## src/rtl/mac_pkg.sv

```systemverilog
// Shared constants, types and helpers for the mac_vec dot-product block.
package mac_pkg;

    localparam int DEF_A_W        = 4;
    localparam int DEF_B_W        = 4;
    localparam int DEF_VEC_LEN    = 8;
    localparam int DEF_FIFO_DEPTH = 4;

    typedef enum logic {
        IDLE = 1'b0,
        RUN  = 1'b1
    } mac_state_e;

    // Accumulator width large enough that a full vector of extreme products cannot overflow.
    function automatic int acc_width(input int a_w, input int b_w, input int len);
        return a_w + b_w + $clog2(len);
    endfunction

endpackage

```

## src/rtl/mac_fifo.sv

```systemverilog
// Operand FIFO for mac_vec: power-of-two depth, synchronous flush,
// asynchronous active-low reset. Ready depends only on registered pointers,
// so a full FIFO refuses a push even in a cycle where it is popped.
module mac_fifo #(
    parameter int WIDTH = 4,
    parameter int DEPTH = 4
) (
    input  logic             clk,
    input  logic             reset,
    input  logic             flush,
    input  logic             push_valid,
    input  logic [WIDTH-1:0] push_data,
    output logic             push_ready,
    input  logic             pop,
    output logic [WIDTH-1:0] pop_data,
    output logic             empty
);

    localparam int PTR_W = $clog2(DEPTH);

    logic [WIDTH-1:0] mem [DEPTH];
    logic [PTR_W:0]   wr_ptr;
    logic [PTR_W:0]   rd_ptr;
    logic             full;
    logic             do_push;
    logic             do_pop;

    assign full       = (wr_ptr[PTR_W] != rd_ptr[PTR_W]) &&
                        (wr_ptr[PTR_W-1:0] == rd_ptr[PTR_W-1:0]);
    assign empty      = (wr_ptr == rd_ptr);
    assign push_ready = !full;
    assign do_push    = push_valid && !full && !flush;
    assign do_pop     = pop && !empty && !flush;
    assign pop_data   = mem[rd_ptr[PTR_W-1:0]];

    // Storage array needs no reset; the pointers define which entries are live.
    always_ff @(posedge clk) begin
        if (do_push) begin
            mem[wr_ptr[PTR_W-1:0]] <= push_data;
        end
    end

    // Pointer update; flush wins over any push or pop in the same cycle.
    always_ff @(posedge clk or negedge reset) begin
        if (!reset) begin
            wr_ptr <= '0;
            rd_ptr <= '0;
        end else if (flush) begin
            wr_ptr <= '0;
            rd_ptr <= '0;
        end else begin
            if (do_push) begin
                wr_ptr <= wr_ptr + 1'b1;
            end
            if (do_pop) begin
                rd_ptr <= rd_ptr + 1'b1;
            end
        end
    end

endmodule

```

## src/rtl/mac_vec.sv

```systemverilog
// Signed vector multiply-accumulate. Operands A and B are buffered in their
// own FIFOs, paired in arrival order, multiplied into stage P and summed
// VEC_LEN at a time; each sum is presented on mac_out with a one-cycle
// out_valid strobe.
// Build option: define MAC_SAT_EN to saturate (rather than wrap) the result
// when OUT_W is narrower than the accumulator.
module mac_vec
    import mac_pkg::*;
#(
    parameter int A_W        = DEF_A_W,
    parameter int B_W        = DEF_B_W,
    parameter int VEC_LEN    = DEF_VEC_LEN,
    parameter int FIFO_DEPTH = DEF_FIFO_DEPTH,
    parameter int OUT_W      = acc_width(A_W, B_W, VEC_LEN)
) (
    input  logic                    clk,
    input  logic                    reset,
    input  logic [A_W-1:0]          in_a,
    input  logic                    in_valid_a,
    output logic                    in_ready_a,
    input  logic [B_W-1:0]          in_b,
    input  logic                    in_valid_b,
    output logic                    in_ready_b,
    input  logic                    in_clear,
    output logic signed [OUT_W-1:0] mac_out,
    output logic                    out_valid
);

    localparam int PROD_W = A_W + B_W;
    localparam int ACC_W  = acc_width(A_W, B_W, VEC_LEN);
    localparam int CNT_W  = $clog2(VEC_LEN);

    logic [A_W-1:0]           a_data;
    logic [B_W-1:0]           b_data;
    logic                     a_empty;
    logic                     b_empty;
    logic                     pair_pop;
    logic signed [PROD_W-1:0] a_ext;
    logic signed [PROD_W-1:0] b_ext;
    logic signed [PROD_W-1:0] prod_next;
    logic signed [PROD_W-1:0] prod;
    logic                     prod_vld;
    logic signed [ACC_W-1:0]  prod_ext;
    logic signed [ACC_W-1:0]  acc;
    logic signed [ACC_W-1:0]  acc_sum;
    logic [CNT_W-1:0]         cnt;
    logic                     last;
    logic signed [OUT_W-1:0]  fit_val;
    mac_state_e               state;

    mac_fifo #(
        .WIDTH (A_W),
        .DEPTH (FIFO_DEPTH)
    ) u_fifo_a (
        .clk        (clk),
        .reset      (reset),
        .flush      (in_clear),
        .push_valid (in_valid_a),
        .push_data  (in_a),
        .push_ready (in_ready_a),
        .pop        (pair_pop),
        .pop_data   (a_data),
        .empty      (a_empty)
    );

    mac_fifo #(
        .WIDTH (B_W),
        .DEPTH (FIFO_DEPTH)
    ) u_fifo_b (
        .clk        (clk),
        .reset      (reset),
        .flush      (in_clear),
        .push_valid (in_valid_b),
        .push_data  (in_b),
        .push_ready (in_ready_b),
        .pop        (pair_pop),
        .pop_data   (b_data),
        .empty      (b_empty)
    );

    // A pair is consumed whenever both streams have an operand waiting.
    assign pair_pop  = !a_empty && !b_empty;

    // Operands are sign-extended to the full product width so the multiply is exact.
    assign a_ext     = {{B_W{a_data[A_W-1]}}, a_data};
    assign b_ext     = {{A_W{b_data[B_W-1]}}, b_data};
    assign prod_next = a_ext * b_ext;

    assign prod_ext  = {{CNT_W{prod[PROD_W-1]}}, prod};
    assign acc_sum   = acc + prod_ext;
    assign last      = (cnt == CNT_W'(VEC_LEN - 1));

    // Width fit of the full-precision sum onto mac_out.
    generate
        if (OUT_W == ACC_W) begin : g_fit_same
            assign fit_val = acc_sum;
        end else if (OUT_W > ACC_W) begin : g_fit_wide
            assign fit_val = {{(OUT_W - ACC_W){acc_sum[ACC_W-1]}}, acc_sum};
        end else begin : g_fit_narrow
`ifdef MAC_SAT_EN
            localparam logic signed [ACC_W-1:0] SAT_MAX =
                {{(ACC_W - OUT_W + 1){1'b0}}, {(OUT_W - 1){1'b1}}};
            localparam logic signed [ACC_W-1:0] SAT_MIN =
                {{(ACC_W - OUT_W + 1){1'b1}}, {(OUT_W - 1){1'b0}}};

            // Clamp the sum into the signed range representable on mac_out.
            always_comb begin
                fit_val = acc_sum[OUT_W-1:0];
                if (acc_sum > SAT_MAX) begin
                    fit_val = SAT_MAX[OUT_W-1:0];
                end else if (acc_sum < SAT_MIN) begin
                    fit_val = SAT_MIN[OUT_W-1:0];
                end
            end
`else
            assign fit_val = acc_sum[OUT_W-1:0];
`endif
        end
    endgenerate

    // Stage P: register the product of each popped pair; clear discards it.
    always_ff @(posedge clk or negedge reset) begin
        if (!reset) begin
            prod     <= '0;
            prod_vld <= 1'b0;
        end else if (in_clear) begin
            prod_vld <= 1'b0;
        end else begin
            prod_vld <= pair_pop;
            if (pair_pop) begin
                prod <= prod_next;
            end
        end
    end

    // Accumulate products; the last one of a vector emits the result and restarts at zero.
    always_ff @(posedge clk or negedge reset) begin
        if (!reset) begin
            acc       <= '0;
            cnt       <= '0;
            mac_out   <= '0;
            out_valid <= 1'b0;
        end else begin
            out_valid <= 1'b0;
            if (in_clear) begin
                acc <= '0;
                cnt <= '0;
            end else if (prod_vld) begin
                if (last) begin
                    mac_out   <= fit_val;
                    out_valid <= 1'b1;
                    acc       <= '0;
                    cnt       <= '0;
                end else begin
                    acc <= acc_sum;
                    cnt <= cnt + CNT_W'(1);
                end
            end
        end
    end

    // Activity tracker: RUN from the first pair pop until a vector completes with nothing pending.
    always_ff @(posedge clk or negedge reset) begin
        if (!reset) begin
            state <= IDLE;
        end else if (in_clear) begin
            state <= IDLE;
        end else begin
            case (state)
                IDLE: begin
                    if (pair_pop) begin
                        state <= RUN;
                    end
                end
                RUN: begin
                    if (prod_vld && last && !pair_pop) begin
                        state <= IDLE;
                    end
                end
                default: state <= IDLE;
            endcase
        end
    end

endmodule

```

## config.mk

```make
export PLATFORM = ihp-sg13g2
export DESIGN_NAME = mac_vec
export DESIGN_NICKNAME = d
export VERILOG_FILES = /design/src/rtl/mac_pkg.sv /design/src/rtl/mac_fifo.sv /design/src/rtl/mac_vec.sv
export SDC_FILE = /design/constraint.sdc
export NUM_CORES = 1
export LEC_CHECK = 0
export BUFFER_PORTS_ARGS = -buffer_cell sg13g2_buf_1
export CAP_MARGIN = 10
export CORE_UTILIZATION = 39
export CTS_CLUSTER_DIAMETER = 100
export DETAILED_ROUTE_END_ITERATION = 6
export PLACE_DENSITY = 0.58
export SLEW_MARGIN = 15
export SYNTH_ARGS = -nofsm -noshare
export SYNTH_HDL_FRONTEND = slang
export SYNTH_HIERARCHICAL = 1
export SYNTH_SLANG_ARGS = --single-unit
```

## constraint.sdc

```tcl
create_clock -name clk -period 3 [get_ports clk]
set_clock_uncertainty 0.1 [all_clocks]
set_input_delay 0.45 -clock clk [delete_from_list [all_inputs] [get_ports clk]]
set_output_delay 0.45 -clock clk [all_outputs]
set_load 0.02 [all_outputs]
```

# After elaboration in Yosys (flattened, before gate mapping)
# Memories as Yosys holds them, arrays and structs flattened.
# Index checks and enable logic that the tools add are counted.
dict set report totals {
  ram_bits 32
  word_cells 72
  input_bits 13
  output_inout_bits 14
  n_memories 2
  reg_bits 47
}
# name depth word_bits read_ports rd_ports_with_merged_regs write_ports line_no
set mem_list {}
lappend mem_list {u_fifo_a.mem 4 4 1 0 1 mac_fifo.sv:21} ;# logic [WIDTH-1:0] mem [DEPTH];
lappend mem_list {u_fifo_b.mem 4 4 1 0 1 mac_fifo.sv:21}
dict set report classes {
  bitwise_logic 1
  add_sub_neg 6
  multipliers 1
  eq_ne 7
  reduce_logical 23
  muxes 22
}
# cell n
set ops {}
lappend ops {{11-bit 2-to-1 mux} 3}
lappend ops {{3-bit 2-to-1 mux} 11}
lappend ops {{3-bit by 1-bit adder with 3-bit output (second input constant)} 5}
lappend ops {{11-bit by 8-bit adder with 11-bit output} 1}
lappend ops {{1-bit logical AND} 11}
lappend ops {{2-bit nonzero test} 5}
lappend ops {{4-bit by 4-bit multiplier with 8-bit output} 1}
lappend ops {{1-bit 2-to-1 mux} 8}
lappend ops {{3-bit equality test} 2}
lappend ops {{1-bit zero test} 5}
lappend ops {{2-bit equality test} 2}
lappend ops {{3-bit equality test (second input constant)} 1}
lappend ops {{3-bit AND reduction} 1}
lappend ops {{1-bit != test} 2}
lappend ops {{2-bit AND reduction} 1}
lappend ops {{1-bit inverter} 1}

# Logic depth before layout (Yosys ltp)
# Gate-level depths: netlist of run 1.
dict set report depth {
  ltp_word 7
  ltp_mapped 13
  depth_no_buf 10
}

# Hierarchy
# The synthesis of run 1 kept the hierarchy.
# mod n_inst seq_area_each_um2 cells_each area_each_um2
set by_module_without_submodules {}
lappend by_module_without_submodules {mac_vec 1 1714.6 306 4503.1}
lappend by_module_without_submodules {mac_fifo 2 1077.8 98 2179.1}

# Worst setup path after synthesis of run 1
# Ideal clock, no wire load.
dict set report synth_path {
  kind {register -> register}
  start {register u_fifo_a.rd_ptr[0]}
  end {register prod[6]}
  setup_ps 121
  slack_ps 992
  t_required_ps 2779
  path_stages_with_launch 13
  period_less_slack_ps 2008
  arrival_ps 1786
  n_path_buf 2
  cell_sequence {dfrbpq_1 > buf_16 > mux4_1 > buf_16 > nand2b_2 > xnor2_1 > xor2_1 > mux2_1 > xnor2_1 > nor4_2 > a22oi_1 > or3_1 > nand3_1}
}
dict set report synth_via {
  word_cells_on_any_way 6
  classes_between {mul (1); eq/ne (1); reduce/logical (3); memory (1)}
}
# item line_no
set synth_lines {}
lappend synth_lines {{from (decl)} mac_fifo.sv:23} ;# logic [PTR_W:0] rd_ptr;
lappend synth_lines {{from (signal assigned)} mac_fifo.sv:56} ;# rd_ptr <= rd_ptr + 1'b1;
lappend synth_lines {{memory 4 x 4 bit} n/a}
lappend synth_lines {{via a_data[0]} mac_vec.sv:33} ;# logic [A_W-1:0] a_data;
lappend synth_lines {{4-bit by 4-bit multiplier with 8-bit output} mac_vec.sv:87} ;# assign prod_next = a_ext * b_ext;
lappend synth_lines {{to (signal assigned)} mac_vec.sv:131} ;# prod <= prod_next;
lappend synth_lines {{to (decl)} mac_vec.sv:41} ;# logic signed [PROD_W-1:0] prod;
# The timed path passes the listed nets, and every way through them passes these cells.
# A chain may end at the register's enable or synchronous reset.

# Final worst setup path of run 1
dict set report layout_path {
  start {register u_fifo_b.rd_ptr[0]}
  end {register prod[6]}
}
dict set report layout_via {
  word_cells_on_any_way 6
  classes_between {mul (1); eq/ne (1); reduce/logical (3); memory (1)}
}
# item line_no
set layout_lines {}
lappend layout_lines {{from (decl)} mac_fifo.sv:23}
lappend layout_lines {{from (signal assigned)} mac_fifo.sv:56}
lappend layout_lines {{memory 4 x 4 bit} n/a}
lappend layout_lines {{via b_data[2]} mac_vec.sv:34} ;# logic [B_W-1:0] b_data;
lappend layout_lines {{4-bit by 4-bit multiplier with 8-bit output} mac_vec.sv:87}
# The timed path passes the listed nets, and every way through them passes these cells.

==> impl_metrics.tcl, run 1 <==
set metrics [dict create \
    status "finished with violations" \
    violations "fanout limit" \
    dr_wl_metal4_um 209 \
    fp.dieArea_sq_um 34500 \
    vias 3659 \
    cts_tree "built" \
    cp_common_cell "xor2_1" \
    synthFlopType "dfrbpq_1" \
    drive_above_1_share_pct 5.84 \
    clk_pin_slew_ns 0.03 \
    place.gp.congestion 0.458 \
    ios 27 \
    die_h_um 186 \
    critPathBufInv 1 \
    layoutNonFillerInstCount 582 \
    crit_family "XOR/XNOR gates" \
    syn_to_final_growth_pct 11.0 \
    fmax_ghz 0.415 \
    hold_viol 0 \
    drv_fanout 1 \
    grt_pass1_vias 3834 \
    cts_setup_buffers 0 \
    ant_nets 0 \
    yosys_warnings 5 \
    diodes 0 \
    taps 0 \
    timing.setup.tns_ns 0 \
    drt_iter0_drc 126 \
    hpwl_um 10700 \
    tightest_slew_ns 0.323 \
    vias_per_cell 6.29 \
    syn_area_sq_um 8860 \
    routed_wirelength_um 14000 \
    placedCellCount 564 \
    maxCapViolCount 0 \
    rows 39 \
    clock_latency_ns 0.31 \
    numCtsBuffers 17 \
    finalMaxSlewViolations 0 \
    hp-class "reg2reg" \
    synth_cell_type_count 38 \
    drtPass1Iterations 4 \
    start_kind "flop" \
    worst_ep_arrival_time_ns 2.50 \
    drc_errors 0 \
    io_buffers 26 \
    grt_use_total_pct 5.73 \
    nNetsFinal 596 \
    syn_inst 502 \
    period_needed_ns 2.41 \
    power_per_cell_area_nw_per_um2 433 \
    ys_ff_latch 79 \
    synth_seq_area_share_pct 43.7 \
    crit_type "reg2reg" \
    start_util_pct 40.0 \
    post_cts_resize_count 0 \
    wl_per_cell_um 24.1 \
    peakVddDrop_mv 5.00 \
    post-route-period-util_pct 80.4 \
    postCtsHoldBufs 0 \
    cts_root_buf "buf_8" \
    critical_path.max_fanout 8 \
    fp.dieW_um 186 \
    endpoint_kind "flop" \
    critPathMaxStageDelay_ns 0.36 \
    syn_avg_cell_area_sq_um 17.7 \
    rsz0062_at_grt "false" \
    p_leak_nw 826 \
    crit_path_top_delay_cell "mux4_1" \
    required_ns 3.09 \
    clock-sinks 79 \
    crit_chain "buf_1 > mux4_1 > nand2_1 > xor2_1 > xnor2_1 > nor2_1 > a221oi_1 > xor2_1 > a22oi_1 > or3_1 > nand3_1" \
    clk_path_buf_depth 2 \
    gr-total-overflow 0 \
    drt-metal2-wl_um 7670 \
    antenna_found_initial 0 \
    grt_pass1_wl_um 23000 \
    grt_max_degree 17 \
    htreeDepth 4 \
    setup_viol 0 \
    route.metal3.wl_um 6140 \
    core-area_sq_um 22100 \
    slew_headroom_pct 87.1 \
]
## per-layer routing
layer   vias up  part of all wire, %  track usage (%)
Metal3       47                   44             9.28
Metal2     1670                   55             14.1
Metal5        -                    0                0
Metal4        0                  1.5                0
Metal1     1942                    -                -
## registers in the layout, summed over array words and instances, names as in the netlist
name,flops
u_fifo_b/wr_ptr,3
u_fifo_b/mem,16
u_fifo_a/mem,16
u_fifo_b/rd_ptr,3
prod,8
u_fifo_a/wr_ptr,3
out_valid,1
prod_vld,1
u_fifo_a/rd_ptr,3
cnt,3
acc,11
mac_out,11
## logic make-up after synthesis
group	count (synthesis)	share of synthesized area (%)
buffers and inverters	52	6.31
other	2	0.164
flip-flops	79	43.7
multiplexers	56	13.3
XOR/XNOR	48	7.86
AND/OR/NAND/NOR	166	17.7
AO/OA/AOI/OAI	99	11.1
## per-stage QoR
step | worst slack (ns) | hold slack [ns] | area [sq um] | total power [mW] | utilization [%]
finish | 0.588 | 0.202 | 9840 | 4.26 | 44.4
global route | 0.499 | 0.203 | 9840 | 4.49 | 44.4
CTS | 0.606 | 0.206 | 9840 | 4.28 | 44.4
detailed placement | 0.594 | 0.194 | 9080 | 3.13 | 41.0
global placement | 0.759 | 0.194 | 9080 | 3.10 | 41.0
floorplan | 0.992 | 0.182 | 9080 | 2.93 | -
## synthesized netlist by cell type (3+ instances only)
library cell  count  share of area [%]
buf_1             8               0.66
mux2_1           48                9.8
and3_1            7                1.0
buf_4             7                1.1
nor2_1           41                3.4
xnor2_1          31                5.1
nor3_1           17                1.7
buf_16            3                1.5
or3_1             9                1.3
nor2b_1           3               0.31
nand4_1           5               0.61
nor4_2            4               0.98
o21ai_1          46                4.7
nor3_2            6                1.1
a22oi_1           7               0.86
nand3_1          11                1.1
nor4_1            3               0.37
mux4_1            8                3.4
a21o_1           13                1.9
inv_1            28                1.7
xor2_1           17                2.8
a21oi_1          29                3.0
dfrbpq_1         79                 44
buf_8             4                1.1
a221oi_1          3               0.49
nand2b_1         13                1.3
nand2_1          33                2.7
or2_1             5               0.51
## tightest hold or removal path, cell delays in order, from the launching register on
cell      delay, ns
dfrbpq_1       0.17
nor2_1         0.06
a21oi_1        0.03
## placed cells by master, fill, tap and decap left out, types with 29 or more instances in the layout
master	count
inv_1	29
buf_1	53
nor2_1	41
a21oi_1	29
mux2_1	48
o21ai_1	46
nand2_1	33
tiehi	32
dfrbpq_1	79
xnor2_1	31
## report_power, final
group / switching (mW) / internal, mW / total, mW
registers: 0.136 / 1.78 / 1.91
logic: 0.658 / 0.550 / 1.21
clock network: 0.337 / 0.798 / 1.14
total: 1.13 / 3.13 / 4.26
## final cells by class
type / instances / area (sq um)
clock buffer: 17 / 749
clock inverter: 1 / 5.44
fill: 1309 / 12300
inverter: 29 / 160
multi-input combinational: 369 / 4420
sequential: 79 / 3870
tie: 32 / 232
timing repair buffer: 55 / 403
## path summary, 6_finish.rpt
check | startpoint | end | slack, ns | cells past startpoint
min in group asynchronous | reset | u_fifo_a/wr_ptr[0]$_DFFE_PN0P_ | 0.37 | 1
max in group asynchronous | reset | acc[5]$_DFFE_PN0P_ | 1.79 | 4
worst min register to register | mac_out[4]$_DFFE_PN0P_ | mac_out[4]$_DFFE_PN0P_ | 0.20 | 2
worst min-delay path | mac_out[4]$_DFFE_PN0P_ | mac_out[4]$_DFFE_PN0P_ | 0.20 | 2
worst max register to register | u_fifo_b/rd_ptr[0]$_DFFE_PN0P_ | prod[6]$_DFFE_PN0P_ | 0.59 | 11
worst max-delay path | u_fifo_b/rd_ptr[0]$_DFFE_PN0P_ | prod[6]$_DFFE_PN0P_ | 0.59 | 11
Power figures use the tool's default switching activity.
==> run 2, diff against run 1 <==
- ABC_AREA: default -> 1
- PLACE_DENSITY: 0.58 -> 0.6
- clock period: 3 -> 2.2 ns (I/O delays scaled with it)
==> run 2 against run 1 <==
The run still ends with fanout limit unresolved. Register-to-register slack worse by 0.55 ns. Area after synthesis down 5.2%. Critical path depth up 8. Total power up 39%. Via count up 12%. Fmax up 12%. Largest power group unchanged. Routed wire length up 3.4%. Combinational power up 55%. Non-clock buffer count up 48. Flip-flop and latch count unchanged. Sequential power up 31%.
==> impl_metrics.tcl, run 2 <==
set metrics [dict create \
    synth.area.top_cells "dfrbpq_1 46%, nand2_1 10%, nand3_1 6.3%" \
    drt-metal2-wl_um 7890 \
    startpoint "u_fifo_b/rd_ptr[1]$_DFFE_PN0P_" \
    vias_per_cell 5.62 \
    grt_use_total_pct 6.02 \
    hold_viol 0 \
    ys_ff_latch 79 \
    route.metal3.wl_um 6100 \
    grt_pass1_wl_um 23500 \
    setup_viol 0 \
    crit_type "reg2reg" \
    io_buffers 26 \
    ios 27 \
    synth_comb_area_leader "simple AND/OR/NAND/NOR gates" \
    synthFlopType "dfrbpq_1" \
    p_switching_mw 1.63 \
    yosys-top-cells-count "120 x nand2_1, 79 x dfrbpq_1, 69 x inv_1" \
    hp-class "in2reg" \
    power_mw 5.92 \
    p_leak_nw 741 \
    synth_compound_area_share_pct 9.42 \
    period_needed_ns 2.16 \
    drc_errors 0 \
    clock-sinks 79 \
    final_cell_mix "115 x nand2_1, 93 x buf_1, 75 x dfrbpq_1, 65 x inv_1, 58 x nand3_1" \
    finalMaxSlewViolations 0 \
    slew_headroom_pct 89.5 \
    cp_common_cell "xnor2_1" \
    place.gp.congestion 0.469 \
    grt_max_degree 17 \
    p_int_mw 4.29 \
    synthMuxAreaShare_pct 1.08 \
    yosys.area_share.simple_pct 28.8 \
    synth_seq_area_share_pct 46.1 \
    power_per_cell_area_nw_per_um2 589 \
    crit_path_top_delay_cell "dfrbpq_2" \
    r2r_slack_ns 0.04 \
    drive_above_1_share_pct 11.1 \
    status "finished with violations" \
    grt_pass1_vias 3995 \
    syn_to_final_growth_pct 19.7 \
    maxCapViolCount 0 \
    drtPass1Iterations 4 \
    endpoint_kind "flop" \
    fmax_ghz 0.464 \
    start_util_pct 39.9 \
    crit_end "prod[6]$_DFFE_PN0P_" \
    hpwl_um 11000 \
    ant_nets 0 \
    layoutNonFillerInstCount 729 \
    postCtsHoldBufs 0 \
    seq_power_share_pct 42.2 \
    p_comb_share_pct 31.5 \
    syn_area_sq_um 8400 \
    required_ns 2.28 \
    numCtsBuffers 17 \
    placedCellCount 672 \
    rows 38 \
    critical_path.max_fanout 4 \
    clkPwrFrac_pct 26.3 \
    clk_pin_slew_ns 0.03 \
    yosys_warnings 5 \
    tightest_slew_ns 0.263 \
    start_kind "flop" \
    gr-total-overflow 0 \
    wl_per_cell_um 19.9 \
    fp.dieArea_sq_um 33000 \
    fin_util_pct 47.8 \
    cts_root_buf "buf_8" \
    antenna_found_initial 0 \
    core-area_sq_um 21000 \
    timing.setup.tns_ns 0 \
    crit_chain "inv_2 > nor2_2 > a22oi_1 > o21ai_1 > buf_2 > buf_1 > inv_2 > o21ai_1 > o21ai_1 > xnor2_1 > xnor2_1 > xnor2_1 > xor2_1 > xnor2_1 > nand2_2 > nand3_1 > nand2_1 > nor2b_2 > nor2b_2" \
    cts_tree "built" \
    dr_wl_metal4_um 499 \
    drt_iter0_drc 193 \
    p_sw_share_pct 27.6 \
    regToRegEndpoint "prod[6]$_DFFE_PN0P_" \
    htreeDepth 4 \
    synth_top_area_share_pct 46.1 \
    vias 4094 \
    synth_top_cell_by_area "dfrbpq_1" \
    clock_latency_ns 0.29 \
    worst_ep_arrival_time_ns 2.24 \
    syn_avg_cell_area_sq_um 14.4 \
    clk_path_buf_depth 2 \
    nNetsFinal 743 \
    peakVddDrop_mv 11.3 \
    reg2reg_from "u_fifo_b/rd_ptr[1]$_DFFE_PN0P_" \
    violations "fanout limit" \
    post-route-period-util_pct 98.1 \
    synthXorXnorAreaFrac_pct 7.60 \
    fp.dieW_um 182 \
    drv_fanout 1 \
    syn_inst 585 \
    highest_layer "Metal4" \
    diodes 0 \
    synth_cell_type_count 29 \
    ff2ff_path_depth 19 \
    routed_wirelength_um 14500 \
    yosysMostFrequentCell "nand2_1" \
    rsz0062_at_grt "true" \
    die_h_um 182 \
    final_common_cell "nand2_1" \
    critPathMaxStageDelay_ns 0.21 \
    taps 0 \
]
==> run 2: cell count changes in the layout (fill, tap and decap cells not counted), moves of 25 or more <==
| cell | change |
|---|---|
| mux2_1 | -43 |
| inv_1 | +36 |
| nand2_1 | +82 |
| nand2_2 | +25 |
| buf_1 | +40 |
| nand3_1 | +47 |
==> run 2: how the worst min path moves through the flow <==
| stage | end | from | slack (ns) | cells past startpoint |
|---|---|---|---|---|
| 2_1_floorplan | cnt[2]$_DFFE_PN0P_ | cnt[2]$_DFFE_PN0P_ | 0.16 | 2 |
| 4_1_cts | u_fifo_a/mem[2][1]$_DFFE_PP_ | in_a[1] | 0.15 | 3 |
| 5_1_grt | u_fifo_a/mem[1][3]$_DFFE_PP_ | in_a[3] | 0.16 | 3 |
| 3_5_place_dp | u_fifo_a/mem[2][0]$_DFFE_PP_ | u_fifo_a/mem[2][0]$_DFFE_PP_ | 0.18 | 2 |
| 6_report | u_fifo_b/mem[3][0]$_DFFE_PP_ | in_b[0] | 0.16 | 3 |
| 3_3_place_gp | cnt[2]$_DFFE_PN0P_ | cnt[2]$_DFFE_PN0P_ | 0.17 | 2 |
==> run 2: cells by family after synthesis <==
| family | Yosys count |
|---|---|
| AND/OR/NAND/NOR | 289 |
| AO/OA/AOI/OAI | 85 |
| buffers and inverters | 81 |
| flip-flops | 79 |
| XOR/XNOR | 44 |
| multiplexers | 5 |
| other | 2 |
==> run 2: power by group through the flow <==
| stage | Combinational [mW] | Clock, mW | Sequential (mW) |
|---|---|---|---|
| global placement | 1.64 | 0 | 2.51 |
| global route | 2.09 | 1.64 | 2.53 |
| finish | 1.87 | 1.56 | 2.50 |
| CTS | 1.73 | 1.59 | 2.50 |
| detailed placement | 1.68 | 0 | 2.51 |
| floorplan | 1.37 | 0 | 2.46 |
==> run 2: critical path: cells and delay by family (launching register included) <==
family | cells | cell delay, ns
and+or+nand+nor | 6 | 0.38
buffers and inverters | 4 | 0.27
DFF | 1 | 0.21
AOI/OAI and AO/OA | 4 | 0.39
xor gates and xnor gates | 5 | 0.69
==> run 2: cell type report <==
cell class	count	area (sq um)
Fill cell	1247	11000
Multi-Input combinational cell	423	3980
Sequential cell	79	3880
Timing Repair Buffer	103	780
Clock buffer	17	749
Inverter	74	428
Tie cell	32	232
Clock inverter	1	5.44
==> run 2: metrics by stage <==
step / hold WS, ns / instance area (sq um) / worst slack [ns]
2_1_floorplan: 0.161 / 8620 / 0.182
3_3_place_gp: 0.173 / 8930 / -0.00232
3_5_place_dp: 0.184 / 8930 / -0.0685
4_1_cts: 0.153 / 9770 / 0.00150
5_1_grt: 0.157 / 10100 / -0.106
6_report: 0.158 / 10100 / 0.0427
==> run 2: what timing repair did <==
action                     4_1_cts  5_1_grt
setup endpoints to repair        2        5
setup buffers                   11       28
pin swaps                        2       24
gates resized for setup          3       21
==> run 2: routing by layer <==
metal | global-route usage [%] | vias to the layer above
Metal5 | 0 | -
Metal4 | 0.217 | 0
Metal3 | 9.41 | 96
Metal2 | 15.1 | 1787
Metal1 | - | 2211
